File: config.mk
export PLATFORM = ihp-sg13g2
export DESIGN_NAME = ex_mem_lsu
export DESIGN_NICKNAME = d
export VERILOG_FILES = /design/src/rtl/ex_mem_lsu.sv
export SDC_FILE = /design/constraint.sdc
export NUM_CORES = 1
export LEC_CHECK = 0
export ABC_CLOCK_PERIOD_IN_PS = 2640
export BUFFER_PORTS_ARGS = -buffer_cell sg13g2_buf_1
export CAP_MARGIN = 20
export CELL_PAD_IN_SITES_DETAIL_PLACEMENT = 0
export CELL_PAD_IN_SITES_GLOBAL_PLACEMENT = 1
export CORE_AREA = 18 18 189 192
export CTS_BUF_LIST = sg13g2_buf_4
export DETAILED_ROUTE_END_ITERATION = 8
export DIE_AREA = 0 0 207 210
export PLACE_DENSITY = 0.65
export SKIP_LAST_GASP = 1
export SYNTH_ARGS = -nofsm -noshare
export SYNTH_HDL_FRONTEND = slang
export SYNTH_SLANG_ARGS = --single-unit
File: constraint.sdc
create_clock -name clk -period 2.64 [get_ports clk]
set_input_delay 0.528 -clock clk [delete_from_list [all_inputs] [get_ports clk]]
set_output_delay 0.528 -clock clk [all_outputs]
set_load 0.01 [all_outputs]
File: src/rtl/ex_mem_lsu.sv
// ex_mem_lsu: EX/MEM pipeline register plus load/store unit.
// Captures the EX op and drives the data-memory request/grant/rvalid handshake.
// It stalls upstream stages until the memory op completes.
// The next op is captured on the completion edge, so there is no bubble.
// Optional build macro MISALIGN_TRAP_EN adds the misalign_o output.
// With it, misaligned LH/LHU/SH/LW/SW ops complete without a memory request.
module ex_mem_lsu (
   input  logic        clk,
   input  logic        rst,
   input  logic        ex_valid,
   input  logic        ex_wb_en,
   input  logic [4:0]  ex_rd_addr,
   input  logic [31:0] ex_alu_out,
   input  logic [31:0] ex_store_data,
   input  logic [2:0]  ex_is_load,
   input  logic [1:0]  ex_is_store,
   output logic        mem_stall,
   output logic        dm_req,
   output logic        dm_we,
   output logic [31:0] dm_addr,
   output logic [3:0]  dm_bwe,
   output logic [31:0] dm_wdata,
   input  logic        dm_gnt,
   input  logic        dm_rvalid,
   input  logic [31:0] dm_rdata,
   output logic        wb_en_mem,
   output logic [2:0]  is_load_mem,
   output logic [4:0]  rd_addr_mem,
   output logic [31:0] alu_out_mem,
   output logic [31:0] DM_OUT
`ifdef MISALIGN_TRAP_EN
   ,
   output logic        misalign_o
`endif
);

   typedef enum logic [1:0] {S_IDLE, S_REQ, S_RDWAIT} state_t;

   state_t      state_q, state_d;
   logic        wb_en_q, wb_en_d;
   logic [4:0]  rd_addr_q, rd_addr_d;
   logic [31:0] alu_out_q, alu_out_d;
   logic [31:0] store_data_q, store_data_d;
   logic [2:0]  is_load_q, is_load_d;
   logic [1:0]  is_store_q, is_store_d;
   logic        op_complete;
   logic        capture;
   logic        new_mem_op;
   logic        new_trap;
`ifdef MISALIGN_TRAP_EN
   logic        misalign_q, misalign_d;
`endif

   // Byte enables for a store, placed on the lanes selected by the low address bits.
   function automatic logic [3:0] store_bwe(input logic [1:0] st, input logic [1:0] off);
      logic [3:0] bwe;
      case (st)
         2'b01:   bwe = 4'b0001 << off;
         2'b10:   bwe = 4'b0011 << {off[1], 1'b0};
         2'b11:   bwe = 4'b1111;
         default: bwe = 4'b0000;
      endcase
      return bwe;
   endfunction

   // Store data is replicated across lanes so that the byte enables alone pick the target.
   function automatic logic [31:0] store_wdata(input logic [1:0] st, input logic [31:0] data);
      logic [31:0] wd;
      case (st)
         2'b01:   wd = {4{data[7:0]}};
         2'b10:   wd = {2{data[15:0]}};
         default: wd = data;
      endcase
      return wd;
   endfunction

   // Loaded bytes are shifted down to bit 0; writeback does the sign/zero extension.
   function automatic logic [31:0] load_align(input logic [2:0] ld, input logic [1:0] off,
                                              input logic [31:0] rdata);
      logic [31:0] v;
      case (ld)
         3'b001, 3'b100: v = rdata >> {off, 3'b000};
         3'b010, 3'b101: v = rdata >> {off[1], 4'b0000};
         default:        v = rdata;
      endcase
      return v;
   endfunction

`ifdef MISALIGN_TRAP_EN
   // An access is misaligned when its low address bits do not match its size.
   function automatic logic misaligned(input logic [2:0] ld, input logic [1:0] st,
                                       input logic [1:0] off);
      logic m;
      m = 1'b0;
      if (ld == 3'b010 || ld == 3'b101 || (ld == 3'b000 && st == 2'b10)) m = off[0];
      if (ld == 3'b011 || (ld == 3'b000 && st == 2'b11))                 m = (off != 2'b00);
      return m;
   endfunction
`endif

   // FSM next state, memory handshake outputs and completion/stall decode.
   always_comb begin
      state_d     = state_q;
      op_complete = 1'b0;
      dm_req      = 1'b0;
      dm_we       = 1'b0;
      dm_bwe      = 4'b0000;
      new_mem_op  = ex_valid && (ex_is_load != 3'b000 || ex_is_store != 2'b00);
`ifdef MISALIGN_TRAP_EN
      new_trap    = ex_valid && misaligned(ex_is_load, ex_is_store, ex_alu_out[1:0]);
`else
      new_trap    = 1'b0;
`endif
      case (state_q)
         S_IDLE: op_complete = 1'b1;
         S_REQ: begin
            dm_req      = 1'b1;
            dm_we       = (is_store_q != 2'b00);
            dm_bwe      = store_bwe(is_store_q, alu_out_q[1:0]);
            op_complete = dm_gnt && (is_load_q == 3'b000);
            if (dm_gnt && is_load_q != 3'b000) state_d = S_RDWAIT;
         end
         S_RDWAIT: op_complete = dm_rvalid;
         default: state_d = S_IDLE;
      endcase
      mem_stall = (state_q != S_IDLE) && !op_complete;
      capture   = !mem_stall;
      if (capture) state_d = (new_mem_op && !new_trap) ? S_REQ : S_IDLE;
   end

   // EX/MEM field capture; ex_valid=0 loads a bubble.
   always_comb begin
      wb_en_d      = wb_en_q;
      rd_addr_d    = rd_addr_q;
      alu_out_d    = alu_out_q;
      store_data_d = store_data_q;
      is_load_d    = is_load_q;
      is_store_d   = is_store_q;
`ifdef MISALIGN_TRAP_EN
      misalign_d   = misalign_q;
`endif
      if (capture) begin
         wb_en_d      = ex_valid && ex_wb_en;
         rd_addr_d    = ex_rd_addr;
         alu_out_d    = ex_alu_out;
         store_data_d = ex_store_data;
         is_load_d    = ex_valid ? ex_is_load : 3'b000;
         is_store_d   = (ex_valid && ex_is_load == 3'b000) ? ex_is_store : 2'b00;
`ifdef MISALIGN_TRAP_EN
         misalign_d   = new_trap;
`endif
      end
   end

   // State and pipeline registers, all cleared by the asynchronous reset.
   always_ff @(posedge clk or negedge rst) begin
      if (!rst) begin
         state_q      <= S_IDLE;
         wb_en_q      <= 1'b0;
         rd_addr_q    <= 5'd0;
         alu_out_q    <= 32'd0;
         store_data_q <= 32'd0;
         is_load_q    <= 3'd0;
         is_store_q   <= 2'd0;
`ifdef MISALIGN_TRAP_EN
         misalign_q   <= 1'b0;
`endif
      end else begin
         state_q      <= state_d;
         wb_en_q      <= wb_en_d;
         rd_addr_q    <= rd_addr_d;
         alu_out_q    <= alu_out_d;
         store_data_q <= store_data_d;
         is_load_q    <= is_load_d;
         is_store_q   <= is_store_d;
`ifdef MISALIGN_TRAP_EN
         misalign_q   <= misalign_d;
`endif
      end
   end

   assign dm_addr     = {alu_out_q[31:2], 2'b00};
   assign dm_wdata    = store_wdata(is_store_q, store_data_q);
   assign DM_OUT      = load_align(is_load_q, alu_out_q[1:0], dm_rdata);
   assign is_load_mem = is_load_q;
   assign rd_addr_mem = rd_addr_q;
   assign alu_out_mem = alu_out_q;
`ifdef MISALIGN_TRAP_EN
   assign misalign_o  = misalign_q && op_complete;
   assign wb_en_mem   = wb_en_q && op_complete && !misalign_q;
`else
   assign wb_en_mem   = wb_en_q && op_complete;
`endif

endmodule

==> results of run 1 <==
[state kept, by name, summed over array words and instances (netlist names)]
name	count
is_store_q	2
is_load_mem	3
store_data_q	32
wb_en_q	1
rd_addr_mem	5
alu_out_mem	32
state_q	2
[logic make-up after synthesis]
logic type                after synthesis  synth area share [%]
xor gates and xnor gates                3                0.5024
other                                   1               0.08373
AOI/OAI and AO/OA                      67                 7.689
and+or+nand+nor                       146                 15.59
muxes                                 102                 21.35
DFF                                    77                 43.52
buffers and inverters                 112                 11.26
[placed cells by master (no fill, tap or decap)]
master    instances
inv_2             1
buf_4            17
nand4_1          16
nor4_2            1
and2_1           14
nor3_1            2
o21ai_1          22
or2_1             1
buf_2             1
tielo             2
nand3_1          26
buf_1           303
nor2b_1          22
nand2_1          20
xnor2_1           3
a21oi_1          12
mux2_1          102
nand3b_1          2
dfrbpq_1         77
a22oi_1          33
inv_1            30
and4_1            8
buf_8             1
nand2b_1         12
or3_1             2
nor2_1           20
[how the worst max path moves through the flow]
stage | end | slack (ps) | depth (start not counted)
floorplan | wb_en_mem | 1040 | 6
global placement | DM_OUT[5] | 770 | 6
detailed placement | store_data_q[9] | 740 | 7
CTS | DM_OUT[28] | 450 | 8
global route | DM_OUT[7] | 270 | 8
finish | DM_OUT[27] | 460 | 8
[critical path, cell delays in order, from the launching register on]
cell,delay [ps]
dfrbpq_1,230
buf_1,170
xnor2_1,150
or3_1,150
and2_1,120
buf_1,160
buf_1,180
and2_1,120
buf_1,100
[stage by stage]
stage	std cells	utilization, %	instance area [µm²]
final	750	35.71	10350
after floorplan	509	-	8676
after CTS	750	35.71	10350
after global placement	730	34.80	10090
after global routing	750	35.71	10350
after detailed placement	730	34.80	10090
[power by group]
group / total (W) / internal, W / switching [W]
clock network: 0.000503 / 0.000238 / 0.000265
logic: 0.00320 / 0.00154 / 0.00166
registers: 0.00266 / 0.00236 / 0.000297
total: 0.00636 / 0.00413 / 0.00222
[area by class of cell]
class	instances	area share (%)
multi-input combinational	318	37.82
inverter	28	1.490
timing repair buffer	305	21.56
tie	2	0.1403
clock inverter	3	0.1578
clock buffer	17	2.384
sequential	77	36.45
[metal layers]
metal	GRT usage (%)	vias to the layer above	routed length, µm
Metal4	0.009986	0	344
Metal2	16.11	1987	11530
Metal1	-	2265	-
Metal3	12.90	60	12110
Metal5	0	-	0
==> key figures, run 1 <==
Status
  – Outcome: complete, but fails checks
  – Violated checks: fanout limit

Die
  – Die Area: 43,470 µm²
  – Initial Util: about 30%
  – Die H: 210 µm
  – TAP cells: 0
  – Core area: 28,990 µm²
  – Die X: 207 µm
  – I/O Pins: 256
  – Placement Rows: 45

Timing
  – RSZ-0062 raised after global routing: no
  – Skew final: about 8.1 ps
  – Max-fanout violation count: 1
  – Final critical-path share of the clock period: just over 80%
  – Final min period: 2184 ps
  – Final hold vios: 0
  – Worst hold margin: a little under 300 ps
  – Setup WS post-layout: 455.9 ps
  – TNS Setup: 0 ps
  – Final Max Slew Viols: 0
  – Final setup vio count: 0
  – Least-Margin Pin Slew: between 500 and 600 ps
  – Slew margin rel.: 79.45%
  – Fmax: 457.9 MHz

Synthesis
  – Synthesized area: around 8700 µm²
  – Post-synth top cells: mux2_1, dfrbpq_1, buf_1
  – Warnings, synthesis: 1
  – Most frequent cell after synthesis: mux2_1
  – Average size of a mapped cell: 17.07 µm²
  – #FFs+latches synth: 77
  – Most used DFF post-synth: dfrbpq_1
  – Sequential area share after synthesis: 43.52%
  – Top-area cell type share of the netlist area: 43.52%
  – Syn Inst Count: 508
  – Post-synthesis cell type count: 26
  – Synth top area cells: dfrbpq_1, mux2_1, buf_1
  – Synth area leader: dfrbpq_1

Route
  – Routed WL per cell: about 32 µm
  – Post-route ant nets: 0
  – Via density: 5.749
  – Initial DRT Pass Iterations: 4
  – Iteration-0 DRC Markers: 185
  – Via count: 4,312
  – Post-Route WL: 23.98 mm
  – Number of remaining DRC errors: 0

Clocking
  – TritonCTS Buffers: 17
  – Total clock sinks: 77
  – H-tree depth: 4
  – Postcts setup bufs: 0
  – Hold buffer count at cts: 0
  – Clock transition at path regs: 40 ps
  – CTS resizes: 0
  – CTS tree: done
  – Worst-Skew Late Latency: 290 ps
  – Clk root buf: buf_4
  – Clock Path Buffers: 2

Placement
  – PortBufs: 253
  – Post-Place Setup Slack: about 740 ps
  – Post-detail-place hpwl: 20.48 mm
  – GP Congestion: 0.6087

Setup path
  – Reg-to-reg critical path startpoint: is_load_mem[2]
  – Setup crit end kind: output port
  – Reg2reg path depth: 7
  – Critical Path Start: is_load_mem[0]
  – R2R setup slack: 990 ps
  – CP Class: reg2out
  – Setup crit start kind: flip-flop
  – CP Max Fanout: 8
  – Critical Path RT: about 2100 ps
  – CP Data Arrival Time: 1660 ps
  – Reg-to-Reg End: store_data_q[9]

Global route
  – Initial antenna violation count: 0
  – Pin count of the biggest net entering global routing: 17
  – Vias in the first global route: 4,734
  – GRT Total Usage: 7.195%
  – GRT Residual Overflow: 0
  – First-pass GRT wire length: 35.14 mm

Pwr
  – Maximum VDD drop: 4.852 mV
  – Leakage power: about 1200 nW
  – Overall Power: 0.006357 W
  – Pwr Density: 614.3 nW/µm²

Cells and area
  – Filler cells: just under 2,000
  – Area Overhead vs Synth: 19.38%
  – Share of cells above drive strength 1: 2.800%
  – Seq. cell area: 3772 µm²
  – Nets: 861
  – Multi-input logic area: 3914 µm²
  – Diode count: 0

Min path
  – Hold Crit Class: reg2reg
  – Hold depth: 2
  – Hold path startpoint: wb_en_q
  – WHS Endpoint: wb_en_q

Job
  – Max_cap viols: 0
No activity file was read; power rests on OpenSTA's default activity.
==> inputs of run 2 (changes only) <==
Settings changed: ABC_CLOCK_PERIOD_IN_PS 2640 to 1800, PLACE_DENSITY 0.65 to 0.68.
Clock period 2.64 ns to 1.8 ns, I/O delays scaled along.
==> run 2 against run 1 <==
The flow still finishes with violations (fanout limit). Clock power increased by 47%. Sequential cell count unchanged. Combinational power increased by 57%. Hold slack lost 33 ps. Core utilization grew 1.3 points. Routed wire length increased by 0.75%. Cell count increased by 3.9%. Register-to-register slack worse by 540 ps. Largest cell class unchanged. Largest power group unchanged.
==> key figures, run 2 (synthesis results as in run 1) <==
Route
  – Iteration-0 DRC Markers: 147 (-21%)
  – Via count: 4,365 (+1.2%)
  – Post-Route WL: 24.16 mm (+0.75%)
  – Via density: 5.603 (-2.5%)
  – Number of remaining DRC errors: 0 (unchanged)
  – Initial DRT Pass Iterations: 4 (unchanged)
  – Post-route ant nets: 0 (unchanged)
  – Routed WL per cell: 31.01 µm (-3.0%)

Timing
  – Max-fanout violation count: 1 (unchanged)
  – Slew margin rel.: 88.73% (+9.3 points)
  – Least-Margin Pin Slew: 282.6 ps (-232.7 ps)
  – Final critical-path share of the clock period: a little over nine tenths
  – Skew final: 7.831 ps (-0.2690 ps)
  – Final setup vio count: 0 (unchanged)
  – Final Max Slew Viols: 0 (unchanged)
  – Final min period: around 1800 ps
  – RSZ-0062 raised after global routing: yes
  – Fmax: roughly 570 MHz
  – Final hold vios: 0 (unchanged)
  – TNS Setup: 0 ps (unchanged)
  – Setup WS post-layout: 40.82 ps (-415.1 ps)

Die
  – Core area: 28,990 µm² (unchanged)
  – TAP cells: 0 (unchanged)
  – Die Area: 43,470 µm² (unchanged)
  – Die X: 207 µm (unchanged)
  – I/O Pins: 256 (unchanged)
  – Initial Util: 29.91% (unchanged)
  – Placement Rows: 45 (unchanged)
  – Die H: 210 µm (unchanged)

Setup path
  – CP Max Fanout: 7 (-1)
  – Setup crit end kind: output port
  – CP Class: reg2out
  – Cell Chain, Critical Path: buf_2 > nand3b_1 > buf_2 > nand4_1 > nand4_1 > a22oi_1 > buf_2
  – Crit path largest cell delay: 220 ps (about the same)
  – CP max stage cell: dfrbpq_2
  – Critical Path RT: 1440 ps (-670 ps)
  – Setup crit start kind: flip-flop
  – Cell repeated most along the worst path: buf_2
  – CP Data Arrival Time: 1400 ps (-260 ps)

Clocking
  – Hold buffer count at cts: 0 (unchanged)
  – Total clock sinks: 77 (unchanged)
  – H-tree depth: 4 (unchanged)
  – CTS tree: done
  – Worst-Skew Late Latency: 270 ps (-20 ps)
  – Clock transition at path regs: 50 ps (about the same)
  – Clk root buf: buf_4
  – TritonCTS Buffers: 17 (unchanged)
  – Clock Path Buffers: 2 (unchanged)

Global route
  – Initial antenna violation count: 0 (unchanged)
  – GRT Residual Overflow: 0 (unchanged)
  – Vias in the first global route: 4,740 (+0.13%)
  – First-pass GRT wire length: 34.68 mm (-1.3%)
  – GRT Total Usage: 7.153% (-0.042 points)
  – Pin count of the biggest net entering global routing: 17 (unchanged)

Pwr
  – Leakage power: 1186 nW (-1.4%)
  – Maximum VDD drop: 8.231 mV (+70%)
  – Overall Power: 0.009683 W (+52%)
  – Pwr Density: 902.4 nW/µm² (+47%)

Cells and area
  – Commonest non-fill, non-tap cell in the layout: buf_1
  – Nets: 890 (+3.4%)
  – Final Util: 37.02% (+1.3 points)
  – Share of cells above drive strength 1: 9.114% (+6.3 points)
  – Seq. cell area: 3778 µm² (+0.14%)
  – Design area: 10,730 µm² (+3.7%)
  – Multi-input logic area: 3937 µm² (+0.60%)
  – Commonest non-fill, non-tap cells in the layout: buf_1, mux2_1, dfrbpq_1, a22oi_1, buf_2
  – Diode count: 0 (unchanged)
  – Area Overhead vs Synth: 23.78%
  – Filler cells: 1,901 (-1.5%)

Placement
  – PortBufs: 253 (unchanged)
  – Post-detail-place hpwl: 20.52 mm (+0.20%)
  – GP Congestion: 0.6621 (+8.8%)
  – Post-Place Setup Slack: 218.6 ps (-517.2 ps)
  – Placed cell areas: 10,200 µm² (+1.1%)

Min path
  – Hold Crit Class: in2reg

Status
  – Outcome: complete, but fails checks
  – Violated checks: fanout limit

Job
  – Max_cap viols: 0 (unchanged)
-- run 2: cell types whose count changed in the layout (fill, tap and decap cells not counted), sizes merged --
cell | before | now
buf | 322 | 351
-- run 2: timing repair --
action                     CTS  global route
setup buffers                7             7
gates resized for setup      9            32
pin swaps                    5            16
setup endpoints to repair   32            44
-- run 2: stage by stage --
stage	hold WS, ps	cells
floorplan	260.1	509
CTS	246.7	772
global placement	272.5	745
finish	255.9	779
global route	228.4	779
detailed placement	274.4	745
-- run 2: area by class of cell --
cell class                      count  share of cell area, %
Inverter                           28                  1.454
Timing Repair Buffer              334                  24.06
Tie cell                            2                 0.1353
Clock buffer                       17                  2.300
Clock inverter                      3                 0.1522
Sequential cell                    77                  35.20
Multi-Input combinational cell    318                  36.69
-- run 2: per-layer routing --
| layer | part of all wire, % | wire [µm] | track usage [%] |
|---|---|---|---|
| Metal5 | 0 | 0 | 0 |
| Metal4 | 1.3 | 311 | 0 |
| Metal2 | 46 | 11040 | 15.02 |
| Metal3 | 53 | 12800 | 13.63 |
-- run 2: critical path, delay by kind of cell (launching register included) --
family                 cells  cell delay (ps)
and+or+nand+nor            3              420
buffers and inverters      3              340
DFF                        1              220
AOI/OAI and AO/OA          1              140
-- run 2: final timing paths --
path	start	end	slack, ps	depth (start not counted)
min in group asynchronous	rst	alu_out_mem[17]	390	1
max	is_load_mem[2]	DM_OUT[1]	40	7
max reg2reg	is_load_mem[1]	alu_out_mem[30]	450	7
min	dm_gnt	state_q[0]	260	2
min reg2reg	wb_en_q	wb_en_q	280	2
max in group asynchronous	rst	store_data_q[27]	960	3
-- run 2: report_power, final --
group	switching [W]	internal [W]
combinational	0.00249	0.00254
sequential	0.000451	0.00346
clock	0.000390	0.000349
==> inputs of run 3 (changes only) <==
--- a/config.mk
+++ b/config.mk
@@ -9,10 +9,9 @@
 export BUFFER_PORTS_ARGS = -buffer_cell sg13g2_buf_1
-export CAP_MARGIN = 20
 export CELL_PAD_IN_SITES_DETAIL_PLACEMENT = 0
 export CELL_PAD_IN_SITES_GLOBAL_PLACEMENT = 1
-export CORE_AREA = 18 18 189 192
+export CORE_AREA = 18 18 179 182
 export CTS_BUF_LIST = sg13g2_buf_4
 export DETAILED_ROUTE_END_ITERATION = 8
-export DIE_AREA = 0 0 207 210
-export PLACE_DENSITY = 0.68
+export DIE_AREA = 0 0 197 200
+export PLACE_DENSITY = 0.76
 export SKIP_LAST_GASP = 1
==> constraint.sdc (replaced) <==
create_clock -name clk -period 1.8 [get_ports clk]
set_input_delay 0 -clock clk [delete_from_list [all_inputs] [get_ports clk]]
set_output_delay 0 -clock clk [all_outputs]
set_load 0.01 [all_outputs]
==> run 3 against run 2 <==
Count of clock-buffer cells in the layout stayed put. Global-route usage rose by 1.1 points. Critical path type unchanged. Routed wire length grew 1.5%. The flow still finishes with violations (fanout limit).
==> key figures, run 3 (synthesis results as in run 1) <==
Setup path
  – Critical Path RT: 1800 ps (+360 ps)
  – Setup crit end kind: output port
  – CP Max Fanout: 8 (+1)
  – CP Data Arrival Time: 1640 ps (+240 ps)
  – CP max stage cell: nand3b_1
  – R2R setup slack: 330 ps (-120 ps)
  – Cell Chain, Critical Path: buf_1 > nand3b_1 > nand4_1 > nand4_1 > a22oi_1 > buf_1
  – CP Class: reg2out
  – Setup crit start kind: flip-flop
  – Crit path largest cell delay: 330 ps (+110 ps)

Status
  – Violated checks: fanout limit
  – Outcome: complete, but fails checks

Pwr
  – Clock power frac: 7.6% (about the same)
  – P_sw: 0.003295 W (-1.1%)
  – Leakage power: 971.8 nW (-18%)
  – Logic pwr share: 51.3% (-0.6 points)
  – Switching Fraction: 34.66% (+0.25 points)
  – Flop pwr share: 41.0% (+0.6 points)
  – Int Power: 0.006213 W (-2.2%)
  – Pwr Density: 809.2 nW/µm² (-10%)
  – Maximum VDD drop: 16.51 mV (+100%)

Clocking
  – H-tree depth: 4 (unchanged)
  – Clk root buf: buf_4
  – Worst-Skew Late Latency: 290 ps (+20 ps)
  – Clock Path Buffers: 2 (unchanged)
  – Total clock sinks: 77 (unchanged)
  – CTS tree: done
  – TritonCTS Buffers: 17 (unchanged)
  – Clock transition at path regs: 40 ps (about the same)
  – Postcts setup bufs: 0 (-7)

Cells and area
  – Multi-input logic area: 3917 µm² (-0.51%)
  – Filler cells: 1,566 (-18%)
  – Commonest non-fill, non-tap cells in the layout: buf_1, mux2_1, dlygate4sd3_1, dfrbpq_1, a22oi_1
  – Diode count: 0 (unchanged)
  – Non-Filler Instances: 834 (+7.1%)
  – Seq. cell area: 3772 µm² (-0.14%)
  – Area Overhead vs Synth: 35.56%
  – Share of cells above drive strength 1: 3.118% (-6.0 points)
  – Nets: 945 (+6.2%)
  – Commonest non-fill, non-tap cell in the layout: buf_1

Route
  – Via density: 5.577 (-0.47%)
  – Post-Route WL: 24.53 mm (+1.5%)
  – Post-route ant nets: 0 (unchanged)
  – Iteration-0 DRC Markers: 267 (+82%)
  – Number of remaining DRC errors: 0 (unchanged)
  – Via count: 4,651 (+6.6%)
  – Routed WL per cell: 29.41 µm (-5.2%)
  – Initial DRT Pass Iterations: 4 (unchanged)

Die
  – Die X: 197 µm (-4.8%)
  – Initial Util: 33.27% (+3.4 points)
  – I/O Pins: 256 (unchanged)
  – Die Area: 39,400 µm² (-9.4%)
  – Core area: 26,060 µm² (-10%)
  – Placement Rows: 43 (-4.4%)
  – TAP cells: 0 (unchanged)
  – Die H: 200 µm (-4.8%)

Global route
  – Vias in the first global route: 4,861 (+2.6%)
  – Initial antenna violation count: 0 (unchanged)
  – Pin count of the biggest net entering global routing: 17 (unchanged)
  – GRT Residual Overflow: 0 (unchanged)
  – First-pass GRT wire length: 36.06 mm (+4.0%)
  – GRT Total Usage: 8.216% (+1.1 points)

Placement
  – Post-detail-place hpwl: 19.33 mm (-5.8%)
  – GP Congestion: 0.6454 (-2.5%)
  – Post-Place Setup Slack: 353.8 ps (+135.2 ps)
  – Placed insts: 731 (-1.9%)
  – PortBufs: 253 (unchanged)

Timing
  – Max-fanout violation count: 1 (unchanged)
  – Slew margin rel.: 78.00% (-11 points)
  – Setup WS post-layout: 159.6 ps (+118.8 ps)
  – Final Max Slew Viols: 0 (unchanged)
  – Skew final: 8.584 ps (+0.7530 ps)
  – Final hold vios: 0 (unchanged)
  – RSZ-0062 raised after global routing: yes
  – Final critical-path share of the clock period: 91.13% (-6.6 points)
  – Final min period: 1640 ps (-118.8 ps)
  – Least-Margin Pin Slew: 551.7 ps (+269.2 ps)
  – Final setup vio count: 0 (unchanged)
  – Fmax: 609.6 MHz (+7.2%)

Min path
  – Hold Crit Class: in2async

Job
  – Max_cap viols: 0 (unchanged)
## run 3: changes by cell type in the layout (fill, tap and decap cells not counted), sizes merged
cell,previous run,this run
dlygate4sd3,0,83
buf,351,323
## run 3: power groups by stage
stage | clock, W | combinational, W | sequential (W)
after CTS | 0.000741 | 0.00487 | 0.00391
after floorplan | 0 | 0.00350 | 0.00386
after global placement | 0 | 0.00475 | 0.00393
after detailed placement | 0 | 0.00476 | 0.00393
after global routing | 0.000814 | 0.00526 | 0.00401
final | 0.000724 | 0.00488 | 0.00390
## run 3: through the flow
stage          TNS [ps]  hold WS (ps)  util [%]  area, µm²  power, W
2_1_floorplan         0         70.71         -       8676  0.007360
3_3_place_gp          0         171.8     38.87      10130  0.008681
3_5_place_dp          0         178.3     38.87      10130  0.008685
4_1_cts               0        0.9285     45.01      11730  0.009521
5_1_grt          -1.938         16.95     45.10      11750   0.01008
6_report              0         37.51     45.10      11750  0.009509
## run 3: path summary, 6_finish.rpt
check                               startpoint               to  cells past startpoint
worst min register to register         wb_en_q          wb_en_q                      2
worst max register to register  is_load_mem[0]  alu_out_mem[20]                      5
worst max-delay path            is_load_mem[1]        DM_OUT[0]                      6
min in group clk                   dm_rdata[2]        DM_OUT[2]                      4
worst min-delay path                       rst   rd_addr_mem[4]                      1
max in group asynchronous                  rst   alu_out_mem[0]                      3
## run 3: layout make-up
| class | count | area share (%) |
|---|---|---|
| tie cells | 2 | 0.1235 |
| flip-flops and latches | 77 | 32.10 |
| multi-input cells | 318 | 33.33 |
| clock buffers | 17 | 2.100 |
| clock inverters | 3 | 0.1390 |
| inverters | 28 | 1.312 |
| repair buffers | 389 | 30.89 |
## run 3: critical path, delay by kind of cell, from the launching register on
kind	cells	cell delay (ps)
AO/OA/AOI/OAI	1	140
buffers and inverters	2	280
flip-flops	1	240
AND/OR/NAND/NOR	3	690
## run 3: routing by layer
metal	up-vias	GRT usage [%]	wire length, µm
Metal5	-	0	0
Metal4	0	0.05746	426
Metal3	76	13.76	11920
Metal2	2143	19.74	12180
Metal1	2432	-	-
## run 3: what timing repair did
| item | CTS | global route |
|---|---|---|
| endpoints found under the setup margin | 0 | 28 |
| endpoints found under the hold margin | 77 | 1 |
| hold buffers | 82 | 1 |
| resized for setup | 0 | 2 |
